===== config.mk =====
export PLATFORM = ihp-sg13g2
export DESIGN_NAME = neb_add_arb_flat
export DESIGN_NICKNAME = d
export VERILOG_FILES = /design/src/rtl/neb_pkg.sv /design/src/rtl/neb_add_arb_if.sv /design/src/rtl/neb_rr_pick.sv /design/src/rtl/neb_add_arb.sv /design/src/flat_wrapper.sv
export SDC_FILE = /design/constraint.sdc
export NUM_CORES = 1
export LEC_CHECK = 0
export ABC_AREA = 1
export ABC_CLOCK_PERIOD_IN_PS = 1800
export BUFFER_PORTS_ARGS = -buffer_cell sg13g2_buf_2
export CORE_AREA = 35 35 146 149
export CTS_CLUSTER_SIZE = 7
export DETAILED_ROUTE_END_ITERATION = 8
export DIE_AREA = 0 0 181 184
export GPL_TIMING_DRIVEN = 1
export PLACE_DENSITY = 0.69
export SLEW_MARGIN = 20
export SYNTH_ARGS = -nofsm -noshare
export SYNTH_HDL_FRONTEND = slang
export SYNTH_HIERARCHICAL = 1
export SYNTH_SLANG_ARGS = --single-unit

===== constraint.sdc =====
create_clock -name clk -period 1.8 [get_ports clk]
set_clock_uncertainty 0.15 [all_clocks]
set_input_delay 0.36 -clock clk [delete_from_list [all_inputs] [get_ports clk]]
set_output_delay 0.36 -clock clk [all_outputs]
set_load 0.03 [all_outputs]

===== src/rtl/neb_pkg.sv =====
`default_nettype none
// +----------------------------------------------------------------------+
// | Module   : neb_pkg                                                   |
// | Brief    : Shared types and default sizes for the shared-adder tile. |
// | Revision : 1.0                                                       |
// +----------------------------------------------------------------------+
package neb_pkg;

    localparam int NEB_W    = 8;
    localparam int NEB_NREQ = 4;

    typedef enum logic [1:0] {
        ST_IDLE = 2'd0,
        ST_EXEC = 2'd1,
        ST_RESP = 2'd2
    } state_t;

endpackage
`default_nettype wire


===== src/rtl/neb_add_arb_if.sv =====
`default_nettype none
// +----------------------------------------------------------------------+
// | Module   : neb_add_arb_if                                            |
// | Brief    : Request/grant and valid/ready response bundle.            |
// | Revision : 1.0                                                       |
// +----------------------------------------------------------------------+
interface neb_add_arb_if
    import neb_pkg::*;
#(
    parameter int NREQ = NEB_NREQ,
    parameter int W    = NEB_W
);
    localparam int IDW = $clog2(NREQ);

    logic [NREQ-1:0]   req;
    logic [NREQ*W-1:0] req_a;
    logic [NREQ*W-1:0] req_b;
    logic [NREQ-1:0]   gnt;
    logic              rsp_valid;
    logic              rsp_ready;
    logic [IDW-1:0]    rsp_id;
    logic [W-1:0]      rsp_sum;
    logic              rsp_carry;

    // slave is the arbiter side; master is the requester/consumer side
    modport slave (
        input  req, req_a, req_b, rsp_ready,
        output gnt, rsp_valid, rsp_id, rsp_sum, rsp_carry
    );

    modport master (
        output req, req_a, req_b, rsp_ready,
        input  gnt, rsp_valid, rsp_id, rsp_sum, rsp_carry
    );

endinterface
`default_nettype wire


===== src/rtl/neb_rr_pick.sv =====
`default_nettype none
// +----------------------------------------------------------------------+
// | Module   : neb_rr_pick                                               |
// | Brief    : Combinational round-robin selector, search from ptr up.   |
// | Revision : 1.0                                                       |
// +----------------------------------------------------------------------+
module neb_rr_pick #(
    parameter  int NREQ = 4,
    localparam int IDW  = $clog2(NREQ)
) (
    input  logic [NREQ-1:0] req,
    input  logic [IDW-1:0]  ptr,
    output logic [NREQ-1:0] onehot,
    output logic [IDW-1:0]  idx,
    output logic            any
);

    int w_j;

    // Walk offsets high to low so the smallest offset from ptr wins last.
    always_comb begin
        onehot = '0;
        idx    = '0;
        any    = 1'b0;
        w_j    = 0;
        for (int k = NREQ - 1; k >= 0; k--) begin
            w_j = int'(ptr) + k;
            if (w_j >= NREQ) begin
                w_j = w_j - NREQ;
            end
            if (req[w_j]) begin
                idx = w_j[IDW-1:0];
                any = 1'b1;
            end
        end
        if (any) begin
            onehot[idx] = 1'b1;
        end
    end

endmodule
`default_nettype wire


===== src/rtl/neb_add_arb.sv =====
`default_nettype none
// +----------------------------------------------------------------------+
// | Module   : neb_add_arb                                               |
// | Brief    : Round-robin scheduler sharing one adder among requesters. |
// | Revision : 1.0                                                       |
// +----------------------------------------------------------------------+
module neb_add_arb
    import neb_pkg::*;
#(
    parameter int NREQ = NEB_NREQ,
    parameter int W    = NEB_W
) (
    input  logic          clk,
    input  logic          rst_n,
    input  logic          ena,
    neb_add_arb_if.slave  bus,
    output logic          busy,
    output logic [7:0]    op_cnt
);

    localparam int IDW = $clog2(NREQ);

    state_t          r_state;
    logic [IDW-1:0]  r_ptr;
    logic [IDW-1:0]  r_cap_id;
    logic [W-1:0]    r_a;
    logic [W-1:0]    r_b;
    logic [IDW-1:0]  r_rsp_id;
    logic [W-1:0]    r_sum;
    logic            r_carry;
    logic            r_valid;
    logic            r_busy;
    logic [7:0]      r_op_cnt;

    logic [NREQ-1:0] w_win_oh;
    logic [IDW-1:0]  w_win_idx;
    logic            w_any;
    logic            w_start;
    logic [W-1:0]    w_a;
    logic [W-1:0]    w_b;
    logic [W:0]      w_add;

    neb_rr_pick #(
        .NREQ (NREQ)
    ) u_pick (
        .req    (bus.req),
        .ptr    (r_ptr),
        .onehot (w_win_oh),
        .idx    (w_win_idx),
        .any    (w_any)
    );

    assign w_start = (r_state == ST_IDLE) && ena && w_any;
    assign w_a     = bus.req_a[int'(w_win_idx)*W +: W];
    assign w_b     = bus.req_b[int'(w_win_idx)*W +: W];
    assign w_add   = {1'b0, r_a} + {1'b0, r_b};

    // Grant is a combinational pulse so operands are captured in the same cycle.
    assign bus.gnt       = w_start ? w_win_oh : '0;
    assign bus.rsp_valid = r_valid;
    assign bus.rsp_id    = r_rsp_id;
    assign bus.rsp_sum   = r_sum;
    assign bus.rsp_carry = r_carry;
    assign busy          = r_busy;
    assign op_cnt        = r_op_cnt;

    always_ff @(posedge clk or negedge rst_n) begin
        if (!rst_n) begin
            r_state  <= ST_IDLE;
            r_ptr    <= '0;
            r_cap_id <= '0;
            r_a      <= '0;
            r_b      <= '0;
            r_rsp_id <= '0;
            r_sum    <= '0;
            r_carry  <= 1'b0;
            r_valid  <= 1'b0;
            r_busy   <= 1'b0;
            r_op_cnt <= '0;
        end else begin
            case (r_state)
                ST_IDLE: begin
                    if (w_start) begin
                        r_a      <= w_a;
                        r_b      <= w_b;
                        r_cap_id <= w_win_idx;
                        r_ptr    <= (w_win_idx == IDW'(NREQ - 1)) ? '0
                                                                  : w_win_idx + IDW'(1);
                        r_busy   <= 1'b1;
                        r_state  <= ST_EXEC;
                    end
                end
                ST_EXEC: begin
                    r_sum    <= w_add[W-1:0];
                    r_carry  <= w_add[W];
                    r_rsp_id <= r_cap_id;
                    r_valid  <= 1'b1;
                    r_state  <= ST_RESP;
                end
                ST_RESP: begin
                    if (bus.rsp_ready) begin
                        r_valid  <= 1'b0;
                        r_busy   <= 1'b0;
                        r_op_cnt <= r_op_cnt + 8'd1;
                        r_state  <= ST_IDLE;
                    end
                end
                default: begin
                    r_state <= ST_IDLE;
                end
            endcase
        end
    end

endmodule
`default_nettype wire


===== src/flat_wrapper.sv =====
// flat-port wrapper written by rule: the top's interface ports become plain ports
module neb_add_arb_flat import neb_pkg::*;
#(
    parameter int NREQ = NEB_NREQ,
    parameter int W    = NEB_W
)
  (clk, rst_n, ena, busy, op_cnt, bus_req, bus_req_a, bus_req_b, bus_rsp_ready, bus_gnt, bus_rsp_valid, bus_rsp_id, bus_rsp_sum, bus_rsp_carry);
  neb_add_arb_if #(.NREQ(NREQ), .W(W)) bus_i ();
  input  logic clk;
  input  logic rst_n;
  input  logic ena;
  output logic busy;
  output logic [7:0] op_cnt;
  input wire logic [$bits(bus_i.req)-1:0] bus_req;
  input wire logic [$bits(bus_i.req_a)-1:0] bus_req_a;
  input wire logic [$bits(bus_i.req_b)-1:0] bus_req_b;
  input wire logic [$bits(bus_i.rsp_ready)-1:0] bus_rsp_ready;
  output wire logic [$bits(bus_i.gnt)-1:0] bus_gnt;
  output wire logic [$bits(bus_i.rsp_valid)-1:0] bus_rsp_valid;
  output wire logic [$bits(bus_i.rsp_id)-1:0] bus_rsp_id;
  output wire logic [$bits(bus_i.rsp_sum)-1:0] bus_rsp_sum;
  output wire logic [$bits(bus_i.rsp_carry)-1:0] bus_rsp_carry;
  assign bus_i.req = bus_req;
  assign bus_i.req_a = bus_req_a;
  assign bus_i.req_b = bus_req_b;
  assign bus_i.rsp_ready = bus_rsp_ready;
  assign bus_gnt = bus_i.gnt;
  assign bus_rsp_valid = bus_i.rsp_valid;
  assign bus_rsp_id = bus_i.rsp_id;
  assign bus_rsp_sum = bus_i.rsp_sum;
  assign bus_rsp_carry = bus_i.rsp_carry;
  neb_add_arb #(.NREQ(NREQ), .W(W)) u_core (.clk(clk), .rst_n(rst_n), .ena(ena), .bus(bus_i), .busy(busy), .op_cnt(op_cnt));
endmodule

==> summary.txt, run 1 <==
Status
  – Result of the run: complete, but fails checks
  – Failing checks: negative setup slack

Global route
  – First-pass GRT wire length: 17600 um
  – Pin count of the biggest net entering global routing: 9
  – Total grt overflow: 0
  – Initial antenna violation count: 0
  – Number of global-route vias before repair: 2639
  – Aggregate global-route resource usage: 4.75%

Detailed routing
  – Post-detailed-route count of antenna-violating nets: 0
  – Routed wirelength normalized by instance count: 26.1 um
  – Via-to-Cell Ratio: 5.38
  – Pre-Repair DR Iteration Count: 4
  – Detailed-route DRC error count: 0
  – Count of routing violations after the opening detailed-route iteration: 73
  – Routed WL: 11800 um
  – Detailed-route via count: 2434

Logic synthesis
  – Number of different library cells in the post-synthesis netlist: 25
  – Sequential area share after synthesis: 43.9%
  – Average cell area after synthesis: 15.1 um^2
  – Post-Syn Area: 0.00480 mm^2
  – Synthesized net count: 390
  – Yosys warnings: 5
  – Count of state elements after synthesis: 43
  – Synth Instances: 318

Placed design
  – Weighted congestion reported at the end of routability-driven placement: 0.599
  – Port buffer count: 96
  – Half-perimeter wire length after placement: 10100 um
  – Cell area after placement: 0.00582 mm^2
  – DP Worst Slack: -12.4 ps

Timing
  – Setup repair after global routing missed its margin: true
  – Transition time at the pin with the least slew margin: 213 ps
  – Setup TNS: -21.7 ps
  – Number of max-fanout violations in the final report: 0
  – Number of failing setup endpoints in the final timing report: 3
  – Hold Violations, Final: 0
  – Post-route fraction of the period consumed by the critical path: 101%
  – Time the final worst path needs with I/O delays and setup: 1820 ps
  – Worst setup slack after layout: -19.6 ps
  – Final Hold Slack: 142 ps
  – FMAX: 0.550 GHz
  – Number of max-slew violations in the final report: 0
  – Worst slew margin: 91.5%

Pwr
  – LEAKAGE: 411 nW
  – Total power: 5.46 mW
  – Switching power total: 2.02 mW
  – Int Pwr: 3.45 mW
  – Sequential power share: 38.8%
  – Peak supply drop: 9840 uV
  – Power per cell area: 888 mW/mm^2
  – Comb pwr share: 53.9%
  – Switching share of power: 36.9%
  – Clock power share: 7.4%

Clocking
  – Clock transition at the register clock pins on the worst setup and hold paths after CTS: 40 ps
  – Number of buffers on the longest clock path: 2
  – CTS tree: done
  – Count of H-tree levels built during CTS: 3
  – Clock root buffer: sg13g2_buf_4
  – Worst-Skew Late Latency: 230 ps
  – CTS buffer count: 9
  – Num Clock Sinks: 43

Layout
  – Proportion of layout cells with a drive suffix above 1: 38.9%
  – Antenna diode count: 0
  – Layout net count: 521
  – Leading cell types in the layout, fill and taps excluded: sg13g2_buf_2 (102), sg13g2_o21ai_1 (52), sg13g2_dfrbpq_1 (41), sg13g2_inv_1 (35), sg13g2_nor2_1 (30)
  – Area Growth Syn to Fin: 28.2%
  – Final Cell Area: 0.00615 mm^2
  – Filler cell count in the final layout: 723
  – Most common library cell in the layout ignoring fill and taps: sg13g2_buf_2

Worst setup path
  – Count of cells along the worst register-to-register path: 17
  – WP data required: 1290 ps
  – Reg2Reg Capture Point: u_core/r_b[1]
  – Critical path capture point type: output port
  – Worst Path Class, Setup: flip-flop to output port
  – Arrival time worst endpoint: 1310 ps
  – CP Launch Type: flip-flop
  – Worst setup slack for register-to-register paths: 90 ps
  – Worst R2R Start: u_core/r_ptr[0]
  – Max Fanout on Critical Path: 6

Min path
  – Number of stages on the worst hold path: 1
  – Hold wc startpoint: u_core/op_cnt[3]
  – Worst min path class: flip-flop to flip-flop
  – Hold EP: u_core/op_cnt[3]

Floorplan
  – Die X: 181 um
  – Height of the die: 184 um
  – Taps Inserted: 0
  – Starting Density: 39.5%
  – Placement row count: 29
  – Core Box Area: 0.0122 mm^2
  – Total I/O pin count: 97
  – Area of the die: 0.0333 mm^2

Flow run
  – Count of max-cap constraint violations: 0
Yosys cell counts:
library cell / n / area, um^2
sg13g2_a21o_1: 3 / 38.1
sg13g2_a21oi_1: 27 / 245
sg13g2_a21oi_2: 1 / 14.5
sg13g2_a22oi_1: 1 / 10.8
sg13g2_buf_1: 10 / 72.6
sg13g2_buf_16: 1 / 45.4
sg13g2_buf_2: 3 / 27.2
sg13g2_dfrbpq_1: 43 / 2110
sg13g2_inv_1: 31 / 169
sg13g2_inv_2: 3 / 21.8
sg13g2_inv_8: 1 / 18.1
sg13g2_mux2_1: 18 / 327
sg13g2_nand2_1: 23 / 167
sg13g2_nand2_2: 22 / 240
sg13g2_nand3_1: 5 / 45.4
sg13g2_nand4_1: 1 / 10.9
sg13g2_nor2_1: 31 / 225
sg13g2_nor2_2: 8 / 87.1
sg13g2_nor2b_1: 5 / 45.4
sg13g2_nor2b_2: 2 / 25.4
sg13g2_nor3_1: 2 / 18.1
sg13g2_nor3_2: 3 / 49.0
sg13g2_o21ai_1: 52 / 472
sg13g2_xnor2_1: 11 / 160
sg13g2_xor2_1: 11 / 160
stage by stage:
step,instances,util [%]
final,452,50.6
after CTS,451,49.5
after global placement,434,47.9
after floorplan,318,-
after global routing,452,50.6
after detailed placement,434,47.9
power by group through the flow:
stage	sequential (mW)	clock [mW]	combinational, mW
5_1_grt	2.17	0.458	3.24
6_report	2.12	0.403	2.94
3_5_place_dp	2.15	0	2.73
4_1_cts	2.13	0.415	2.78
2_1_floorplan	2.26	0	1.83
3_3_place_gp	2.13	0	2.65
worst max-delay path by stage:
stage	from	end	slack, ps	cells past startpoint
after floorplan	bus_req[2]	u_core/r_a[0]	70	14
after global routing	u_core/r_ptr[0]	bus_gnt[0]	-140	11
after CTS	u_core/r_ptr[0]	bus_gnt[3]	-30	12
final	u_core/r_ptr[0]	bus_gnt[0]	-20	12
after detailed placement	bus_req[1]	u_core/r_a[2]	-10	14
after global placement	bus_req[1]	u_core/r_a[3]	50	13
per-layer routing:
layer   global-route usage, %  share of wire, %  up-vias  wire (um)
Metal5                      0                 0        -          0
Metal1                      -                 -     1339          -
Metal3                   9.28                54       29       6370
Metal4                      0               1.0        0        119
Metal2                   9.70                45     1066       5300
logic make-up after synthesis:
family,Yosys count,synth area share (%)
xor gates and xnor gates,22,6.65
AOI/OAI and AO/OA,84,16.3
buffers and inverters,49,7.37
muxes,18,6.81
DFF,43,43.9
and+or+nand+nor,102,19.0
state kept, by name, indices dropped and copies added, names as in the netlist, 2 cells and up:
name,cells
u_core/bus.rsp_id,2
u_core/r_b,8
u_core/r_a,8
u_core/r_state,2
u_core/r_ptr,2
u_core/bus.rsp_sum,8
u_core/op_cnt,8
u_core/r_cap_id,2
final cells by class:
type	instances	area, um^2	share of cell area [%]
clock buffers	9	131	2.12
clock inverters	5	27.2	0.442
inverters	35	210	3.42
multi-input cells	226	2390	38.8
flip-flops and latches	43	2110	34.3
repair buffers	134	1290	21.0
worst max-delay path: stages (launching register included):
cell and delay, ps:
sg13g2_dfrbpq_2 210, sg13g2_buf_8 90, sg13g2_nand2_1 60, sg13g2_nand2_2 60, sg13g2_nand2_2 60, sg13g2_nand2_2 40, sg13g2_nand2_2 50, sg13g2_nand3_1 60
sg13g2_buf_1 90, sg13g2_nand2_2 70, sg13g2_nor2_1 60, sg13g2_nor2b_1 110, sg13g2_buf_4 120
repair_timing:
item	4_1_cts	5_1_grt
endpoints found under the setup margin	4	19
pin swaps	2	8
setup buffers	3	1
resized for setup	5	29
hold buffers	0	0
endpoints found under the hold margin	0	0
cloned	0	0
(Power assumes the default switching activity.)
==> inputs of run 2 (changes only) <==
- ABC_CLOCK_PERIOD_IN_PS: 1800 -> unset
- CORE_AREA: 35 35 146 149 -> 35 35 154 157
- DIE_AREA: 0 0 181 184 -> 0 0 189 192
- PLACE_DENSITY: 0.69 -> 0.61
==> summary.txt, run 2 (synthesis gave the netlist of run 1 again) <==
Global route
  – Pin count of the biggest net entering global routing: 9 (unchanged)
  – GR Metal2 Demand/Resource: 9.42% (-0.28 points)
  – Total grt overflow: 0 (unchanged)
  – Global routing usage on Metal4: 0.0362% (+0.036 points)
  – Grt Metal3 use: 8.67% (-0.61 points)
  – Initial antenna violation count: 0 (unchanged)
  – First-pass GRT wire length: 18300 um (+4.0%)
  – Busiest metal layer after global routing: Metal2
  – Aggregate global-route resource usage: 4.53% (-0.22 points)
  – Number of global-route vias before repair: 2702 (+2.4%)

Floorplan
  – Placement row count: 31 (+6.9%)
  – Total I/O pin count: 97 (unchanged)
  – Die X: 189 um (+4.4%)
  – Area of the die: 0.0363 mm^2 (+9.0%)
  – Core Box Area: 0.0139 mm^2 (+14%)
  – Taps Inserted: 0 (unchanged)
  – Height of the die: 192 um (+4.3%)
  – Starting Density: 34.5% (-4.9 points)

Worst setup path
  – Startpoint of the worst setup timing path: u_core/r_ptr[0]
  – WP data required: 1290 ps (about the same)
  – Critical path capture point type: output port
  – CP Launch Type: flip-flop
  – Arrival time worst endpoint: 1350 ps (+40 ps)
  – Worst path max stage delay: 190 ps (-20 ps)
  – Slowest library cell on the worst path: sg13g2_dfrbpq_2
  – CP cell instances: buf_8 > inv_8 > nor2_2 > buf_1 > nor3_2 > nor2_2 > nand2_2 > nand3_1 > buf_2 > a21oi_2 > nor2b_2 > buf_8
  – Max Fanout on Critical Path: 8 (+2)
  – Worst R2R Start: u_core/r_ptr[0]
  – Worst Path Class, Setup: flip-flop to output port

Clocking
  – Clock root buffer: sg13g2_buf_4
  – CTS buffer count: 9 (unchanged)
  – Count of H-tree levels built during CTS: 3 (unchanged)
  – Clock transition at the register clock pins on the worst setup and hold paths after CTS: 40 ps (about the same)
  – Number of buffers on the longest clock path: 2 (unchanged)
  – Worst-Skew Late Latency: 230 ps (about the same)
  – # hold bufs at CTS: 0 (unchanged)
  – Num Clock Sinks: 43 (unchanged)
  – CTS tree: done

Layout
  – Antenna diode count: 0 (unchanged)
  – Post-layout instance count excluding filler cells: 467 (+3.3%)
  – Proportion of layout cells with a drive suffix above 1: 40.0% (+1.1 points)
  – Filler cell count in the final layout: 860 (+19%)
  – Area Growth Syn to Fin: 33.5%
  – Leading cell types in the layout, fill and taps excluded: sg13g2_buf_2 (102), sg13g2_o21ai_1 (52), sg13g2_dfrbpq_1 (42), sg13g2_inv_1 (34), sg13g2_buf_1 (30)
  – Register Area: 0.00211 mm^2 (about the same)
  – Final Cell Area: 0.00640 mm^2 (+4.1%)
  – Area of the multi-input gates: 0.00242 mm^2 (+1.4%)
  – Layout net count: 536 (+2.9%)
  – Most common library cell in the layout ignoring fill and taps: sg13g2_buf_2

Pwr
  – LEAKAGE: 506 nW (+23%)
  – Comb pwr share: 56.6% (+2.7 points)
  – Clock power share: 6.9% (-0.5 points)
  – Total power: 5.81 mW (+6.3%)
  – Sequential power share: 36.5% (-2.3 points)
  – Peak supply drop: 28500 uV (+190%)
  – Switching power total: 2.12 mW (+5.0%)
  – Int Pwr: 3.69 mW (+7.1%)
  – Power per cell area: 907 mW/mm^2 (+2.2%)
  – Switching share of power: 36.4% (-0.47 points)

Timing
  – Time the final worst path needs with I/O delays and setup: 1860 ps (+37.4 ps)
  – Number of max-fanout violations in the final report: 0 (unchanged)
  – Number of max-slew violations in the final report: 0 (unchanged)
  – Number of failing setup endpoints in the final timing report: 4 (+1)
  – Setup TNS: -208 ps (-187 ps)
  – Hold Violations, Final: 0 (unchanged)
  – Post-route fraction of the period consumed by the critical path: 103% (+2.1 points)
  – Worst slew margin: 90.7% (-0.80 points)
  – FMAX: 0.539 GHz (-2.0%)
  – Worst setup slack after layout: -57.0 ps (-37.4 ps)
  – Setup repair after global routing missed its margin: true
  – Transition time at the pin with the least slew margin: 233 ps (+20.0 ps)

Detailed routing
  – Pre-Repair DR Iteration Count: 4 (unchanged)
  – Via-to-Cell Ratio: 5.47 (+1.5%)
  – Detailed-route via count: 2553 (+4.9%)
  – Routed wirelength normalized by instance count: 26.8 um (+2.7%)
  – Detailed-route DRC error count: 0 (unchanged)
  – Count of routing violations after the opening detailed-route iteration: 89 (+22%)
  – Routed WL: 12500 um (+6.2%)
  – Post-detailed-route count of antenna-violating nets: 0 (unchanged)

Placed design
  – Weighted congestion reported at the end of routability-driven placement: 0.582 (-2.9%)
  – Port buffer count: 96 (unchanged)
  – Half-perimeter wire length after placement: 10600 um (+4.8%)
  – Placed cell count: 447 (+3.0%)
  – Cell area after placement: 0.00598 mm^2 (+2.8%)
  – DP Worst Slack: -93.4 ps (-80.9 ps)

Flow run
  – Count of max-cap constraint violations: 0 (unchanged)

Status
  – Failing checks: negative setup slack
  – Result of the run: complete, but fails checks

Min path
  – Worst min path class: flip-flop to flip-flop
  – Hold wc startpoint: u_core/op_cnt[7]
[run 2: metrics by stage]
stage / hold WS [ps] / utilization, %
floorplan: 118 / -
global placement: 121 / 43.1
detailed placement: 124 / 43.1
CTS: 139 / 44.8
global route: 149 / 46.1
finish: 133 / 46.1
[run 2: power by group through the flow]
stage               logic [mW]  clock network, mW  registers, mW
detailed placement        2.93                  0           2.14
global placement          2.86                  0           2.13
CTS                       3.01              0.409           2.13
global route              3.60              0.444           2.17
finish                    3.29              0.398           2.12
floorplan                 1.83                  0           2.26
[run 2: repair_timing]
item / in CTS / in global routing
pin swaps: 3 / 8
gates resized for setup: 7 / 35
setup buffers: 7 / 1
setup endpoints to repair: 4 / 20
[run 2: layout make-up]
class,instances,share of cell area (%)
inverter,35,3.31
clock buffer,9,2.04
timing repair buffer,149,23.5
clock inverter,5,0.425
sequential,43,32.9
multi-input combinational,226,37.8
[run 2: path summary, 6_finish.rpt]
| check | cells after the start | slack, ps | to |
|---|---|---|---|
| worst max-delay path | 12 | -60 | bus_gnt[3] |
| worst min-delay path | 1 | 130 | u_core/op_cnt[7] |
| worst max register to register | 16 | 50 | u_core/r_a[3] |
| worst min register to register | 1 | 130 | u_core/op_cnt[7] |
| max in group asynchronous | 3 | 830 | u_core/bus.rsp_id[0] |
| min in group asynchronous | 1 | 210 | u_core/bus.rsp_sum[7] |
[run 2: per-layer routing]
layer   share of wire [%]  routed length, um
Metal3                 53               6640
Metal4                1.6                199
Metal5                  0                  0
Metal2                 45               5670
[run 2: worst max-delay path: cells and delay by family (launching register included)]
family          cells  cell delay (ps)
compound gates      1               60
flops               1              190
buf+inv             5              400
simple gates        6              460
==> inputs of run 3 (changes only) <==
- RECOVER_POWER: unset -> 100
==> summary.txt, run 3 (synthesis gave the netlist of run 1 again) <==
Worst setup path
  – Arrival time worst endpoint: 1370 ps (+20 ps)
  – Critical path capture point type: output port
  – Worst setup slack for register-to-register paths: 50 ps (about the same)
  – WP data required: 1290 ps (about the same)
  – Max Fanout on Critical Path: 8 (unchanged)
  – Worst Path Class, Setup: flip-flop to output port
  – CP Launch Type: flip-flop

Clocking
  – Clock root buffer: sg13g2_buf_4
  – Worst-Skew Late Latency: 230 ps (about the same)
  – CTS buffer count: 9 (unchanged)
  – CTS tree: done
  – Clock transition at the register clock pins on the worst setup and hold paths after CTS: 40 ps (about the same)
  – Number of buffers on the longest clock path: 2 (unchanged)
  – Count of H-tree levels built during CTS: 3 (unchanged)
  – # hold bufs at CTS: 0 (unchanged)
  – Num Clock Sinks: 43 (unchanged)

Min path
  – Worst min path class: flip-flop to flip-flop

Timing
  – FMAX: 0.532 GHz (-1.3%)
  – Worst setup slack after layout: -81.2 ps (-24.2 ps)
  – Time the final worst path needs with I/O delays and setup: 1880 ps (+24.2 ps)
  – Final Hold Slack: 134 ps (+0.906 ps)
  – Setup repair after global routing missed its margin: true
  – Number of max-fanout violations in the final report: 0 (unchanged)
  – Transition time at the pin with the least slew margin: 239 ps (+6.17 ps)
  – Worst slew margin: 90.5% (-0.25 points)
  – Number of max-slew violations in the final report: 0 (unchanged)
  – Number of failing setup endpoints in the final timing report: 4 (unchanged)
  – Post-route fraction of the period consumed by the critical path: 105% (+1.3 points)
  – Hold Violations, Final: 0 (unchanged)
  – Setup TNS: -233 ps (-25.0 ps)

Pwr
  – Peak supply drop: 12100 uV (-58%)
  – LEAKAGE: 507 nW (+0.23%)
  – Power per cell area: 907 mW/mm^2 (about the same)
  – Total power: 5.72 mW (-1.4%)

Layout
  – Antenna diode count: 0 (unchanged)
  – Leading cell types in the layout, fill and taps excluded: sg13g2_buf_2 (79), sg13g2_buf_1 (53), sg13g2_o21ai_1 (52), sg13g2_dfrbpq_1 (42), sg13g2_inv_1 (36)
  – Area of the multi-input gates: 0.00237 mm^2 (-2.0%)
  – Filler cell count in the final layout: 880 (+2.3%)
  – Register Area: 0.00211 mm^2 (unchanged)
  – Most common library cell in the layout ignoring fill and taps: sg13g2_buf_2
  – Layout net count: 536 (unchanged)
  – Final design utilization: 45.4% (-0.67 points)
  – Area Growth Syn to Fin: 31.5%
  – Proportion of layout cells with a drive suffix above 1: 32.1% (-7.9 points)
  – Post-layout instance count excluding filler cells: 467 (unchanged)
  – Final Cell Area: 0.00631 mm^2 (-1.4%)

Detailed routing
  – Routed WL: 12500 um (about the same)
  – Detailed-route DRC error count: 0 (unchanged)
  – Via-to-Cell Ratio: 5.48 (+0.24%)
  – Post-detailed-route count of antenna-violating nets: 0 (unchanged)
  – Count of routing violations after the opening detailed-route iteration: 111 (+25%)
  – Routed wirelength normalized by instance count: 26.8 um (about the same)
  – Pre-Repair DR Iteration Count: 4 (unchanged)
  – Detailed-route via count: 2559 (+0.24%)

Placed design
  – Port buffer count: 96 (unchanged)
  – DP Worst Slack: -93.4 ps (unchanged)
  – Half-perimeter wire length after placement: 10600 um (unchanged)
  – Placed cell count: 447 (unchanged)
  – Weighted congestion reported at the end of routability-driven placement: 0.582 (unchanged)
  – Cell area after placement: 0.00598 mm^2 (unchanged)

Status
  – Result of the run: complete, but fails checks
  – Failing checks: negative setup slack

Global route
  – First-pass GRT wire length: 18300 um (unchanged)
  – Pin count of the biggest net entering global routing: 9 (unchanged)
  – Total grt overflow: 0 (unchanged)
  – Aggregate global-route resource usage: 4.53% (unchanged)
  – Initial antenna violation count: 0 (unchanged)
  – Number of global-route vias before repair: 2702 (unchanged)

Floorplan
  – Starting Density: 34.5% (unchanged)
  – Die X: 189 um (unchanged)
  – Height of the die: 192 um (unchanged)
  – Placement row count: 31 (unchanged)
  – Taps Inserted: 0 (unchanged)
  – Core Box Area: 0.0139 mm^2 (unchanged)
  – Total I/O pin count: 97 (unchanged)
  – Area of the die: 0.0363 mm^2 (unchanged)

Flow run
  – Count of max-cap constraint violations: 0 (unchanged)
## run 3: worst max-delay path, cell delays in order, from the launching register on
cell	delay, ps
sg13g2_dfrbpq_2	190
sg13g2_buf_8	90
sg13g2_inv_8	30
sg13g2_nor2_2	30
sg13g2_buf_1	70
sg13g2_nor3_2	100
sg13g2_nor2_2	60
sg13g2_nand2_2	40
sg13g2_nand3_1	100
sg13g2_buf_2	120
sg13g2_a21oi_2	80
sg13g2_nor2b_2	130
sg13g2_buf_8	90
## run 3: path summary, 6_finish.rpt
kind | cells past startpoint | from | to
worst max-delay path | 12 | u_core/r_ptr[0] | bus_gnt[1]
worst min-delay path | 1 | u_core/op_cnt[7] | u_core/op_cnt[7]
worst max register to register | 17 | u_core/r_ptr[0] | u_core/r_b[7]
worst min register to register | 1 | u_core/op_cnt[7] | u_core/op_cnt[7]
max in group asynchronous | 3 | rst_n | u_core/r_b[4]
min in group asynchronous | 1 | rst_n | u_core/bus.rsp_carry
## run 3: cell type report
type / count / share of cell area [%]
clock buffers: 9 / 2.07
clock inverters: 5 / 0.431
inverters: 35 / 3.31
multi-input cells: 226 / 37.6
flip-flops and latches: 43 / 33.4
repair buffers: 149 / 23.2
## run 3: routing by layer
metal	vias to the layer above	wire length, um	GRT usage [%]
Metal5	-	0	0
Metal4	0	157	0.0362
Metal3	33	6650	8.67
Metal2	1159	5690	9.42
Metal1	1367	-	-
## run 3: where the power goes
part	switching, mW	internal, mW
registers	0.200	1.91
clock network	0.206	0.192
logic	1.69	1.53
total	2.09	3.63
## run 3: timing repair
action	in CTS	in global routing
pin swaps	3	8
endpoints found under the setup margin	4	20
resized for setup	7	35
setup buffers	7	1
